$ cat config.mk
export PLATFORM = ihp-sg13g2
export DESIGN_NAME = delay_mem_scheduler
export DESIGN_NICKNAME = d
export VERILOG_FILES = /design/src/rtl/delay_mem_pkg.sv /design/src/rtl/mix_sat_adder.sv /design/src/rtl/delay_mem_scheduler.sv
export SDC_FILE = /design/constraint.sdc
export NUM_CORES = 1
export LEC_CHECK = 0
export BUFFER_PORTS_ARGS = -buffer_cell sg13g2_buf_4
export CORE_MARGIN = 20
export CORE_UTILIZATION = 58
export DETAILED_ROUTE_END_ITERATION = 8
export PLACE_DENSITY = 0.82
export SYNTH_ARGS = -nofsm -noshare
export SYNTH_HDL_FRONTEND = slang
export SYNTH_HIERARCHICAL = 1
export SYNTH_SLANG_ARGS = --single-unit
$ cat constraint.sdc
create_clock -name clk -period 8.35 [get_ports clk]
set_clock_uncertainty 0.05 [all_clocks]
set_input_delay 1.67 -clock clk [delete_from_list [all_inputs] [get_ports clk]]
set_output_delay 1.67 -clock clk [all_outputs]
set_load 0.02 [all_outputs]
$ cat src/rtl/delay_mem_pkg.sv
// Shared types and helpers for the delay-line SRAM scheduler.
// Mix saturation is compiled in when DELAY_MEM_SAT_EN is defined.
package delay_mem_pkg;

  localparam int unsigned SAMPLE_W = 16;
  localparam int unsigned ACC_W    = 18;

  localparam logic signed [SAMPLE_W-1:0] SAT_MAX = 16'sh7FFF;
  localparam logic signed [SAMPLE_W-1:0] SAT_MIN = 16'sh8000;

  typedef enum logic [2:0] {
    IDLE  = 3'd0,
    RD    = 3'd1,
    WR    = 3'd2,
    DRAIN = 3'd3,
    DONE  = 3'd4
  } state_e;

  // Clamp an 18-bit accumulator into the 16-bit sample range.
  function automatic logic signed [SAMPLE_W-1:0] sat16(input logic signed [ACC_W-1:0] acc);
    logic signed [SAMPLE_W-1:0] res;
    if (acc > 18'sd32767) begin
      res = SAT_MAX;
    end else if (acc < -18'sd32768) begin
      res = SAT_MIN;
    end else begin
      res = acc[SAMPLE_W-1:0];
    end
    return res;
  endfunction

endpackage

$ cat src/rtl/mix_sat_adder.sv
// Combinational signed sum of N_IN packed samples in an 18-bit accumulator.
// DELAY_MEM_SAT_EN selects saturation; otherwise the result wraps.
module mix_sat_adder
  import delay_mem_pkg::*;
#(
  parameter int unsigned N_IN = 3
) (
  input  logic [N_IN*SAMPLE_W-1:0] in_vec,
  output logic [SAMPLE_W-1:0]      sum_c
);

  logic signed [ACC_W-1:0] acc;

  always_comb begin
    acc = '0;
    for (int unsigned i = 0; i < N_IN; i++) begin
      acc = acc + ACC_W'($signed(in_vec[i*SAMPLE_W +: SAMPLE_W]));
    end
  end

`ifdef DELAY_MEM_SAT_EN
  assign sum_c = sat16(acc);
`else
  assign sum_c = acc[SAMPLE_W-1:0];
`endif

endmodule

$ cat src/rtl/delay_mem_scheduler.sv
// Per-frame sequencer sharing one single-port delay SRAM between tap reads and
// the sample write. Mix saturation is enabled by defining DELAY_MEM_SAT_EN.
module delay_mem_scheduler
  import delay_mem_pkg::*;
#(
  parameter int unsigned N_TAPS = 2,
  parameter int unsigned AW     = 16,
  parameter int unsigned RD_LAT = 1
) (
  input  logic                         clk,
  input  logic                         ADCLRCK,
  input  logic [SAMPLE_W-1:0]          sample_in,
  input  logic [AW-1:0]                wr_ptr,
  input  logic [N_TAPS*AW-1:0]         delay,
  output logic [AW-1:0]                mem_addr,
  output logic [SAMPLE_W-1:0]          mem_wdata,
  output logic                         mem_we,
  output logic                         mem_re,
  input  logic [SAMPLE_W-1:0]          mem_rdata,
  output logic [N_TAPS*SAMPLE_W-1:0]   tap_out,
  output logic [SAMPLE_W-1:0]          mix_out,
  output logic                         busy,
  output logic                         done
);

  localparam int unsigned IDX_W = (N_TAPS > 1) ? $clog2(N_TAPS) : 1;
  localparam int unsigned DR_W  = $clog2(RD_LAT + 1);

  state_e                            state_q, state_d;
  logic [IDX_W-1:0]                  rd_cnt_q, rd_cnt_d;
  logic [DR_W-1:0]                   dr_cnt_q, dr_cnt_d;
  logic [SAMPLE_W-1:0]               sample_q, sample_d;
  logic [AW-1:0]                     wr_ptr_q, wr_ptr_d;
  logic [N_TAPS-1:0][AW-1:0]         delay_q, delay_d;
  logic [AW-1:0]                     mem_addr_q, mem_addr_d;
  logic [SAMPLE_W-1:0]               mem_wdata_q, mem_wdata_d;
  logic                              mem_we_q, mem_we_d;
  logic                              mem_re_q, mem_re_d;
  logic                              busy_q, busy_d;
  logic                              done_q, done_d;
  logic [SAMPLE_W-1:0]               mix_q, mix_d;
  logic [RD_LAT:0]                   pv_q, pv_d;
  logic [RD_LAT:0][IDX_W-1:0]        pi_q, pi_d;
  logic [N_TAPS-1:0][SAMPLE_W-1:0]   tap_q, tap_d;

  logic [N_TAPS-1:0][AW-1:0]         dly_cur;
  logic [AW-1:0]                     wr_cur;
  logic [AW-1:0]                     eff_dly;
  logic [AW-1:0]                     rd_addr;
  logic [IDX_W-1:0]                  tap_idx;
  logic [SAMPLE_W-1:0]               mix_c;

  // The first read issues on the same edge the inputs are latched, so it uses the live inputs.
  always_comb begin
    wr_cur  = (state_q == IDLE) ? wr_ptr : wr_ptr_q;
    dly_cur = (state_q == IDLE) ? delay : delay_q;
    tap_idx = (state_q == IDLE) ? '0 : rd_cnt_q;
    eff_dly = dly_cur[tap_idx];
    if (eff_dly == '0) begin
      eff_dly = AW'(1);
    end
    rd_addr = wr_cur - eff_dly;
  end

  always_comb begin
    state_d     = state_q;
    rd_cnt_d    = rd_cnt_q;
    dr_cnt_d    = dr_cnt_q;
    sample_d    = sample_q;
    wr_ptr_d    = wr_ptr_q;
    delay_d     = delay_q;
    mem_addr_d  = mem_addr_q;
    mem_wdata_d = mem_wdata_q;
    mem_we_d    = 1'b0;
    mem_re_d    = 1'b0;
    mix_d       = mix_q;
    tap_d       = tap_q;
    pv_d[0]     = 1'b0;
    pi_d[0]     = '0;
    for (int unsigned i = 1; i <= RD_LAT; i++) begin
      pv_d[i] = pv_q[i-1];
      pi_d[i] = pi_q[i-1];
    end

    case (state_q)
      IDLE: begin
        sample_d   = sample_in;
        wr_ptr_d   = wr_ptr;
        delay_d    = delay;
        mem_addr_d = rd_addr;
        mem_re_d   = 1'b1;
        pv_d[0]    = 1'b1;
        pi_d[0]    = tap_idx;
        rd_cnt_d   = IDX_W'(1);
        state_d    = (N_TAPS == 1) ? WR : RD;
      end
      RD: begin
        mem_addr_d = rd_addr;
        mem_re_d   = 1'b1;
        pv_d[0]    = 1'b1;
        pi_d[0]    = tap_idx;
        rd_cnt_d   = rd_cnt_q + IDX_W'(1);
        if (rd_cnt_q == IDX_W'(N_TAPS - 1)) begin
          state_d = WR;
        end
      end
      WR: begin
        mem_addr_d  = wr_ptr_q;
        mem_wdata_d = sample_q;
        mem_we_d    = 1'b1;
        dr_cnt_d    = '0;
        state_d     = DRAIN;
      end
      DRAIN: begin
        if (dr_cnt_q == DR_W'(RD_LAT)) begin
          state_d = DONE;
        end else begin
          dr_cnt_d = dr_cnt_q + DR_W'(1);
        end
      end
      DONE: begin
        state_d = DONE;
      end
      default: begin
        state_d = IDLE;
      end
    endcase

    // Tap index emerging from the latency pipeline tells which slot the SRAM data belongs to.
    if (pv_q[RD_LAT]) begin
      tap_d[pi_q[RD_LAT]] = mem_rdata;
    end

    busy_d = (state_d == RD) || (state_d == WR) || (state_d == DRAIN);
    done_d = (state_d == DONE);
    if ((state_d == DONE) && (state_q != DONE)) begin
      mix_d = mix_c;
    end
  end

  always_ff @(posedge clk or posedge ADCLRCK) begin
    if (ADCLRCK) begin
      state_q     <= IDLE;
      rd_cnt_q    <= '0;
      dr_cnt_q    <= '0;
      sample_q    <= '0;
      wr_ptr_q    <= '0;
      delay_q     <= '0;
      mem_addr_q  <= '0;
      mem_wdata_q <= '0;
      mem_we_q    <= 1'b0;
      mem_re_q    <= 1'b0;
      busy_q      <= 1'b0;
      done_q      <= 1'b0;
      mix_q       <= '0;
      pv_q        <= '0;
      pi_q        <= '0;
      tap_q       <= '0;
    end else begin
      state_q     <= state_d;
      rd_cnt_q    <= rd_cnt_d;
      dr_cnt_q    <= dr_cnt_d;
      sample_q    <= sample_d;
      wr_ptr_q    <= wr_ptr_d;
      delay_q     <= delay_d;
      mem_addr_q  <= mem_addr_d;
      mem_wdata_q <= mem_wdata_d;
      mem_we_q    <= mem_we_d;
      mem_re_q    <= mem_re_d;
      busy_q      <= busy_d;
      done_q      <= done_d;
      mix_q       <= mix_d;
      pv_q        <= pv_d;
      pi_q        <= pi_d;
      tap_q       <= tap_d;
    end
  end

  mix_sat_adder #(
    .N_IN (N_TAPS + 1)
  ) u_mix (
    .in_vec ({tap_q, sample_q}),
    .sum_c  (mix_c)
  );

  assign mem_addr  = mem_addr_q;
  assign mem_wdata = mem_wdata_q;
  assign mem_we    = mem_we_q;
  assign mem_re    = mem_re_q;
  assign tap_out   = tap_q;
  assign mix_out   = mix_q;
  assign busy      = busy_q;
  assign done      = done_q;

endmodule
## Yosys cells after proc, flatten, opt, wreduce, memory -nomap -nowiden

Index checks and enable logic that the tools add are counted.

- Muxes and demuxes: 19
- Add/sub/neg operators: 5
- Magnitude comparators: 3
- Reduce and logical (&&, ||, !) cells: 10
- Equality and inequality tests: 9

Operators with widths:

| cell | count |
|---|---|
| 16-bit 2-to-1 mux | 5 |
| 16-bit adder | 2 |
| 32-bit bitwise mux | 1 |
| 32-bit 2-to-1 mux | 1 |
| 16-bit case mux with 2 select lines | 1 |
| 16-bit demux with 1-bit select | 1 |
| 16-bit logical NOT | 1 |
| 16-bit subtractor | 1 |
| 3-bit case mux with 5 select lines | 1 |
| 3-bit by 2-bit == test with 1-bit output, second input constant | 4 |
| 3-bit by 1-bit == test with 1-bit output, second input constant | 2 |
| 3-bit == test, second input constant | 2 |
| 3-bit 2-to-1 mux | 2 |
| 2-bit nonzero test | 3 |
| 1-bit 2-to-1 mux | 5 |
| 1-bit by 2-bit < comparator with 1-bit output, second input constant | 2 |
| 1-bit case mux with 2 select lines | 2 |
| 3-bit logical NOT | 1 |
| 3-bit inequality test, second input constant | 1 |
| 1-bit adder, second input constant | 2 |
| 1-bit logical AND | 2 |
| 1-bit logical OR | 2 |
| 2-bit OR reduction | 1 |
| 1-bit greater-or-equal comparator, second input constant | 1 |

- Output and inout port bits: 84
- Bits of input ports: 82
- Logic and storage cells: 65
- Flip-flop bits (word level): 157

## Depth between registers and ports, before layout

Gate-level depths: netlist (run 1).

- Depth after elaboration: 8
- Gate-level depth with buffers: 13
- Depth with buffers taken out: 13

## Modules after synthesis

The synthesis (run 1) kept the hierarchy.

By module, submodules not included:

| module | cells each | area each (µm²) | sequential area each (µm²) | times used |
|---|---|---|---|---|
| delay_mem_scheduler | 639 | 13711.2 | 7593.3 | 1 |
| mix_sat_adder | 274 | 2819.2 | 0.0 | 1 |

## Least setup slack after synthesis (run 1)

Ideal clock, no wire load.

- Kind: in2reg
- Start: input delay[3]
- End: register mem_addr_q[14], in the netlist mem_addr[14]
- Path slack: 5.200 ns
- Stages: 10
- Data required time: 8.162 ns
- Data arrival time: 2.961 ns
- Buffers on the path: 0
- Library setup time: 0.138 ns
- Path through: or4_2 -> o21ai_1 -> a22oi_1 -> a21oi_1 -> nand3_1 -> a221oi_1 -> nor3_2 -> or3_2 -> and4_1 -> a221oi_1

- Cells in the longest elaborated chain, start to end: 7

Ends and longest elaborated chain:

| item | line | source |
|---|---|---|
| start: declaration | delay_mem_scheduler.sv:14 | `input logic [N_TAPS*AW-1:0] delay,` |
| 32-bit 2-to-1 mux (*) | n/a |  |
| 16-bit 2-to-1 mux (implied by the code) (*) (2 in a row) | delay_mem_scheduler.sv:58 | `eff_dly = dly_cur[tap_idx];` |
| 16-bit logical NOT | delay_mem_scheduler.sv:59 | `if (eff_dly == '0) begin` |
| 16-bit 2-to-1 mux (*) | delay_mem_scheduler.sv:59 |  |
| 16-bit subtractor (*) | delay_mem_scheduler.sv:62 | `rd_addr = wr_cur - eff_dly;` |
| 16-bit case mux with 2 select lines (*) | delay_mem_scheduler.sv:85 | `case (state_q)` |
| end signal: assignment | delay_mem_scheduler.sv:166 | `mem_addr_q <= mem_addr_d;` |
| end: declaration | delay_mem_scheduler.sv:35 | `logic [AW-1:0] mem_addr_q, mem_addr_d;` |

Mark *: on every way between the ends. The rest lies on a longest branch, timed or not. The select of a mux whose other input is x is not followed.
A chain may end at the register's enable or synchronous reset.

## Final worst setup path (run 1)

- Start: input delay[3]
- End: register mem_addr_q[13], in the netlist mem_addr[13]

Same word-level chain as after synthesis.

==> flow_summary.json, run 1 <==
{
  "hpwl_mm": 27.3,
  "period_share_pct": 36.8,
  "ant_nets": 0,
  "gp_congestion": 0.557,
  "postCtsSetupBuffers": 0,
  "cp_max_fo": 5,
  "dieArea_um2": 43600,
  "port_buffers": 165,
  "wire_per_inst_um": 29.8,
  "grt_use_total_pct": 10.5,
  "via_count": 7657,
  "cts.sinks": 155,
  "synth_cell_types": 39,
  "grt_max_degree": 17,
  "yosys_warnings": 4,
  "slew_violations": 0,
  "maxCapViolCount": 0,
  "syn_nets": 995,
  "tns_ns": 0,
  "worst_pin_slew_ns": 0.398,
  "fmax_mhz": 325,
  "seq_power_share_pct": 49.3,
  "synth_area_um2": 16500,
  "stdcell_count": 1165,
  "drv_fanout": 1,
  "wl_metal4_um": 945,
  "ys_ff_latch": 155,
  "grt_remaining_overflow": 0,
  "wl_metal2_mm": 18.9,
  "cts.repair.resized": 0,
  "tritoncts": "built",
  "die-width_um": 209,
  "ir_drop_v": 0.00184,
  "wl_mm": 34.7,
  "fp.coreArea_um2": 27400,
  "hold_viol": 0,
  "postCtsHoldBufs": 0,
  "final_cell_mix": "buf_4 (165), dfrbpq_1 (155), mux2_1 (139)",
  "slew_headroom_pct": 84.1,
  "worstSetupStartpointType": "primary input",
  "firstDrtPassIters": 5,
  "slowest_delay_ns": 0.24,
  "fill_cells": 1148,
  "floorplan.initialDensity_pct": 60.4,
  "hold_class": "flop to flop",
  "place_inst": 1111,
  "rsz0062_at_grt": "no",
  "cp_slowest_cell": "or4_2",
  "nWellTaps": 0,
  "dieHeight_um": 209,
  "htreeDepth": 5,
  "synthCells": 913,
  "syn2layout_area_growth_pct": 23.9,
  "first_global_vias": 7616,
  "drive_gt1_share_pct": 21.5,
  "finalNetCount": 1244,
  "antenna_cells": 0,
  "first_iter_violations": 439,
  "cts_max_path_buffers": 3,
  "endpoint_kind": "flop",
  "cts_root_buf": "buf_8",
  "routed_via_density": 6.57,
  "p_switching_mw": 0.429,
  "syn_area_per_cell_um2": 18.1,
  "total_power_mw": 2.20,
  "worst_ep_arrival_time_ns": 3.27,
  "swShare_pct": 19.5,
  "io_pins": 166,
  "drc": 0,
  "cp_cell_sequence": "buf_4 > or4_2 > o21ai_1 > a22oi_1 > a21oi_1 > nand3_1 > a221oi_1 > nor3_2 > nor3_1 > or4_1 > and3_1",
  "grt_pass1_wl_mm": 53.6,
  "clock_latency_ns": 0.37,
  "antenna_found_initial": 0,
  "fin_hold_ws_ns": 0.146,
  "seq_area_frac_synth_pct": 45.9,
  "setup_viol": 0,
  "p_comb_share_pct": 13.1,
  "crit_type": "primary input to flop",
  "path_clk_slew_ns": 0.03,
  "pwr-share-clk_pct": 37.6,
  "crit_required_ns": 8.55,
  "layout.cells.most_common": "buf_4",
  "layout_min_cycle_time_ns": 3.07,
  "power-per-cell-area_nw_per_um2": 107,
  "power_leakage_nw": 605,
  "violations": "max-fanout violations",
  "rows": 43,
  "cts_made_buffers": 49,
  "route.metal3.wl_mm": 14.8,
  "intPower_mw": 1.77,
  "status": "finished with violations"
}
synthesized netlist by cell type:
library cell   number  area [µm²]
dlygate4sd2_1       1        14.5
nor2_1             58         421
nor2b_2             2        25.4
a21o_1             16         203
nand3b_1            3        38.1
nand4_1             7        76.2
or3_1               4        50.8
nand2b_1           20         181
nor3_2              6        98.0
mux2_1            139        2520
and2_1             18         163
buf_8              11         259
dfrbpq_1          155        7590
or4_2               2        32.7
buf_2               4        36.3
a221oi_1           13         189
nand3_1            17         154
or3_2               4        58.1
nor4_2              2        43.5
or2_2               4        43.5
nand2_1            57         414
a21oi_1            55         499
mux2_2             10         200
xnor2_1            61         885
o21ai_1            69         626
and3_1              8         102
a21oi_2             5        72.6
inv_1              33         180
xor2_1             21         305
nor3_1             21         191
nor2b_1            21         191
buf_4               2        29.0
buf_1              21         152
or4_1               4        58.1
or2_1               8        72.6
a22oi_1            16         174
and4_1              3        43.5
a21o_2              1        14.5
nor4_1             11         120
power by group through the flow:
stage	clock, mW	sequential, mW	combinational [mW]
final	0.825	1.08	0.288
after global routing	0.864	1.09	0.311
after CTS	0.829	1.08	0.289
after detailed placement	0	1.09	0.286
after global placement	0	1.09	0.280
after floorplan	0	1.11	0.148
area by class of cell:
cell class	instances	area, µm²	area share [%]
timing repair buffer	237	2920	14.2
multi-input combinational	686	8270	40.3
inverter	33	180	0.877
clock inverter	5	27.2	0.133
clock buffer	49	1500	7.34
sequential	155	7590	37.1
cells by family (layout without fill, tap and decap cells):
logic type / after synthesis / after routing / share of synthesized area (%)
and+or+nand+nor: 280 / 280 / 15.6
AOI/OAI and AO/OA: 175 / 175 / 10.8
DFF: 155 / 155 / 45.9
buffers and inverters: 72 / 324 / 4.06
muxes: 149 / 149 / 16.5
xor gates and xnor gates: 82 / 82 / 7.20
metal layers:
| layer | vias up | GRT usage, % | share of wire [%] |
|---|---|---|---|
| Metal2 | 3592 | 27.1 | 54 |
| Metal1 | 3851 | - | - |
| Metal4 | 2 | 0 | 2.7 |
| Metal5 | - | 0 | 0.14 |
| Metal3 | 212 | 16.1 | 43 |
critical path: cells and delay by family:
kind                   cells  cell delay [ns]
AND/OR/NAND/NOR            6             0.94
AO/OA/AOI/OAI              4             0.59
buffers and inverters      1             0.06
metrics by stage:
step                      worst slack [ns]  utilization [%]  cell area [µm²]
after floorplan                       3.78                -            16500
after global placement                4.96             69.2            19000
after detailed placement              4.92             69.2            19000
after CTS                             5.31             74.8            20500
after global routing                  5.18             74.8            20500
final                                 5.28             74.8            20500
registers in the layout, summed over array words and instances, names as in the netlist:
| register | count |
|---|---|
| busy | 1 |
| dr_cnt_q | 1 |
| delay_q | 32 |
| sample_q | 16 |
| pi_d | 1 |
| pi_q | 1 |
| mem_wdata | 16 |
| tap_out | 32 |
| rd_cnt_q | 1 |
| state_q | 2 |
| mem_addr | 16 |
| wr_ptr_q | 16 |
| pv_q | 2 |
| mem_we | 1 |
| mix_out | 16 |
| done | 1 |
final timing paths:
check                                  start                       end  slack (ns)  depth (start not counted)
max in group asynchronous            ADCLRCK   mix_out[13]$_DFFE_PP0P_        5.32                          8
hold / removal             pi_d[1]$_DFF_PP0_         pi_q[1]$_DFF_PP0_        0.15                          0
hold reg to reg            pi_d[1]$_DFF_PP0_         pi_q[1]$_DFF_PP0_        0.15                          0
setup reg to reg              done$_DFF_PP0_  mem_addr[14]$_DFFE_PP0P_        5.57                         14
setup / recovery                    delay[3]  mem_addr[13]$_DFFE_PP0P_        5.28                         11
min in group asynchronous            ADCLRCK     delay_q[12]$_DFF_PP0_        1.56                          2
No activity file was read; power rests on OpenSTA's default activity.
==> run 2: changes to the inputs <==
- ABC_AREA: not set -> 1
- CORE_UTILIZATION: 58 -> 56
- PLACE_DENSITY: 0.82 -> 0.81
- clock period: 8.35 -> 3.1 ns (I/O delays scaled with it)
==> run 2 against run 1 <==
Compared with the run above:
- the run still ends with max-fanout violations unresolved
- die area is 6.2% lower
- clock-buffer cell count did not move
- synthesized cell count fell by 2.3%
- hold slack worse by 0.0018 ns
- sequential power increased to 2.7 times the previous value
- sequential share of layout area grew 3.2 points
- clock power grew to 2.7 times the previous value
- sequential cell count did not move
- global-route usage shrank 0.62 points
- largest power group unchanged
- non-clock buffer count shrank 2
- combinational power increased by 130%
- setup slack got worse by 5.0 ns
- critical path type is now flop to flop
==> flow_summary.json, run 2 <==
{
  "status": "finished with violations",
  "violations": "max-fanout violations",
  "setup_viol": 0,
  "drc": 0,
  "cp_top_family": "simple AND/OR/NAND/NOR gates",
  "synth_commonest_cells": "dfrbpq_1 (155), nand2_1 (148), inv_1 (89)",
  "hold_class": "flop to flop",
  "layout_setup_ws_ns": 0.277,
  "cp_num_buf_inv": 2,
  "tns_ns": 0,
  "first_iter_violations": 364,
  "synth_area_um2": 14700,
  "cts_max_path_buffers": 3,
  "endpoint_kind": "flop",
  "rsz0062_at_grt": "no",
  "gp_congestion": 0.565,
  "fin_hold_ws_ns": 0.145,
  "gr-usage-metal2_pct": 25.8,
  "synthCells": 892,
  "fmax_mhz": 354,
  "grt_use_total_pct": 9.87,
  "fp.coreArea_um2": 25700,
  "antenna_found_initial": 0,
  "antenna_cells": 0,
  "synth_area_leaders": "dfrbpq_1 (52%), mux2_1 (7.5%), nand2_1 (7.3%), nand2_2 (4.9%), o21ai_1 (4.7%)",
  "cts.sinks": 155,
  "path_clk_slew_ns": 0.03,
  "routed_via_density": 5.71,
  "place_inst": 1095,
  "synth_top_flop_cell": "dfrbpq_1",
  "drive_gt1_share_pct": 25.6,
  "grt_max_degree": 17,
  "syn_nets": 974,
  "cts_made_buffers": 49,
  "postCtsHoldBufs": 0,
  "stdcell_count": 1152,
  "dieArea_um2": 40900,
  "finalNetCount": 1231,
  "cp_slowest_cell": "dfrbpq_1",
  "wire_per_inst_um": 26.0,
  "rows": 42,
  "hpwl_mm": 23.5,
  "dieHeight_um": 202,
  "maxCapViolCount": 0,
  "yosys_warnings": 4,
  "cts_root_buf": "buf_8",
  "hold_viol": 0,
  "syn_area_per_cell_um2": 16.5,
  "crit_required_ns": 3.30,
  "rr_startpoint": "done$_DFF_PP0_",
  "slew_headroom_pct": 82.6,
  "tritoncts": "built",
  "drv_fanout": 1,
  "place_ws_ns": 0.189,
  "r2r_cells": 36,
  "postLayoutCoreUtil_pct": 73.4,
  "cpMostUsedCell": "nand2_2",
  "ir_drop_v": 0.00842,
  "startpoint": "done$_DFF_PP0_",
  "r2r_setup_slack_ns": 0.28,
  "via_count": 6583,
  "layout.cells.most_common": "buf_4",
  "clock_latency_ns": 0.37,
  "first_global_vias": 6702,
  "firstDrtPassIters": 5,
  "path_depth": 36,
  "wl_mm": 29.9,
  "grt-busiest-layer": "Metal2",
  "yosysMostFrequentCell": "dfrbpq_1",
  "endpoint": "mem_addr[15]$_DFFE_PP0P_",
  "slew_violations": 0,
  "worst_ep_arrival_time_ns": 3.02,
  "power-per-cell-area_nw_per_um2": 307,
  "yosys.area.top_type_share_pct": 51.5,
  "die-width_um": 202,
  "rr_endpoint": "mem_addr[15]$_DFFE_PP0P_",
  "synth_top_area_cell": "dfrbpq_1",
  "ant_nets": 0,
  "io_pins": 166,
  "grt_pass1_wl_mm": 46.7,
  "layout_min_cycle_time_ns": 2.82,
  "grt_remaining_overflow": 0,
  "period_share_pct": 91.1,
  "worst_pin_slew_ns": 0.435,
  "htreeDepth": 5,
  "slowest_delay_ns": 0.21,
  "ys_ff_latch": 155,
  "worstSetupStartpointType": "flop",
  "synth_cell_types": 28,
  "cp_max_fo": 8,
  "port_buffers": 165,
  "syn2layout_area_growth_pct": 28.0,
  "metal4_usage_pct": 0,
  "power_leakage_nw": 594,
  "final_cell_mix": "buf_4 (165), dfrbpq_1 (155), nand2_1 (148)",
  "crit_type": "flop to flop",
  "floorplan.initialDensity_pct": 57.4,
  "fill_cells": 1116,
  "use_metal3_pct": 14.9,
  "nWellTaps": 0,
  "seq_area_frac_synth_pct": 51.5
}
run 2: cell types whose count changed after synthesis, sizes merged, moves of 13 or more:
cell / before / now
nand2: 57 / 214
mux2: 149 / 61
inv: 33 / 92
a21oi: 60 / 23
nor3: 27 / 1
xnor2: 61 / 36
nand3: 17 / 36
a221oi: 13 / 0
nor4: 13 / 0
run 2: kinds of logic (layout without fill, tap and decap cells):
kind of cell,count (synthesis),in the layout,share of synthesized area (%)
multiplexers,61,61,7.51
XOR/XNOR,56,56,5.52
flip-flops,155,155,51.5
buffers and inverters,121,381,5.63
AO/OA/AOI/OAI,121,121,7.94
AND/OR/NAND/NOR,378,378,21.9
run 2: report_power, final:
group          switching [mW]  total, mW  internal [mW]
Clock                   0.680       2.21           1.53
Combinational           0.327      0.673          0.346
Sequential             0.0742       2.90           2.83
run 2: stage by stage:
step,power (mW),cell area (µm²)
after floorplan,3.31,14700
after global placement,3.58,17300
after detailed placement,3.60,17300
after CTS,5.82,18800
after global routing,5.97,18900
final,5.79,18900
run 2: layout make-up:
| type | instances | area, µm² | share of cell area, % |
|---|---|---|---|
| Clock inverter | 5 | 27.2 | 0.144 |
| Inverter | 92 | 519 | 2.75 |
| Multi-Input combinational cell | 616 | 6310 | 33.5 |
| Timing Repair Buffer | 235 | 2900 | 15.4 |
| Clock buffer | 49 | 1500 | 7.97 |
| Sequential cell | 155 | 7590 | 40.3 |
run 2: worst min path at each step:
stage | from | endpoint | slack (ns) | depth (start not counted)
after global placement | pi_d[1]$_DFF_PP0_ | pi_q[1]$_DFF_PP0_ | 0.13 | 0
final | pi_d[1]$_DFF_PP0_ | pi_q[1]$_DFF_PP0_ | 0.14 | 0
after floorplan | pi_d[1]$_DFF_PP0_ | pi_q[1]$_DFF_PP0_ | 0.13 | 0
after global routing | pi_d[1]$_DFF_PP0_ | pi_q[1]$_DFF_PP0_ | 0.14 | 0
after detailed placement | pi_d[1]$_DFF_PP0_ | pi_q[1]$_DFF_PP0_ | 0.14 | 0
after CTS | pi_d[1]$_DFF_PP0_ | pi_q[1]$_DFF_PP0_ | 0.14 | 0
run 2: routing by layer:
layer | vias to the layer above | wire length, µm
Metal2 | 2937 | 16500
Metal1 | 3492 | -
Metal5 | - | 0
Metal3 | 154 | 12600
Metal4 | 0 | 803
run 2: repair_timing:
action	4_1_cts	5_1_grt
resized for setup	0	1
setup buffers	0	3
endpoints found under the setup margin	0	3
run 2: worst register-to-register path: cells and delay by family, from the launching register on:
family        cells  stage delay [ns]
buf+inv           2             0.34
xor+xnor          1             0.09
simple gates     33             2.02
flops             1             0.21
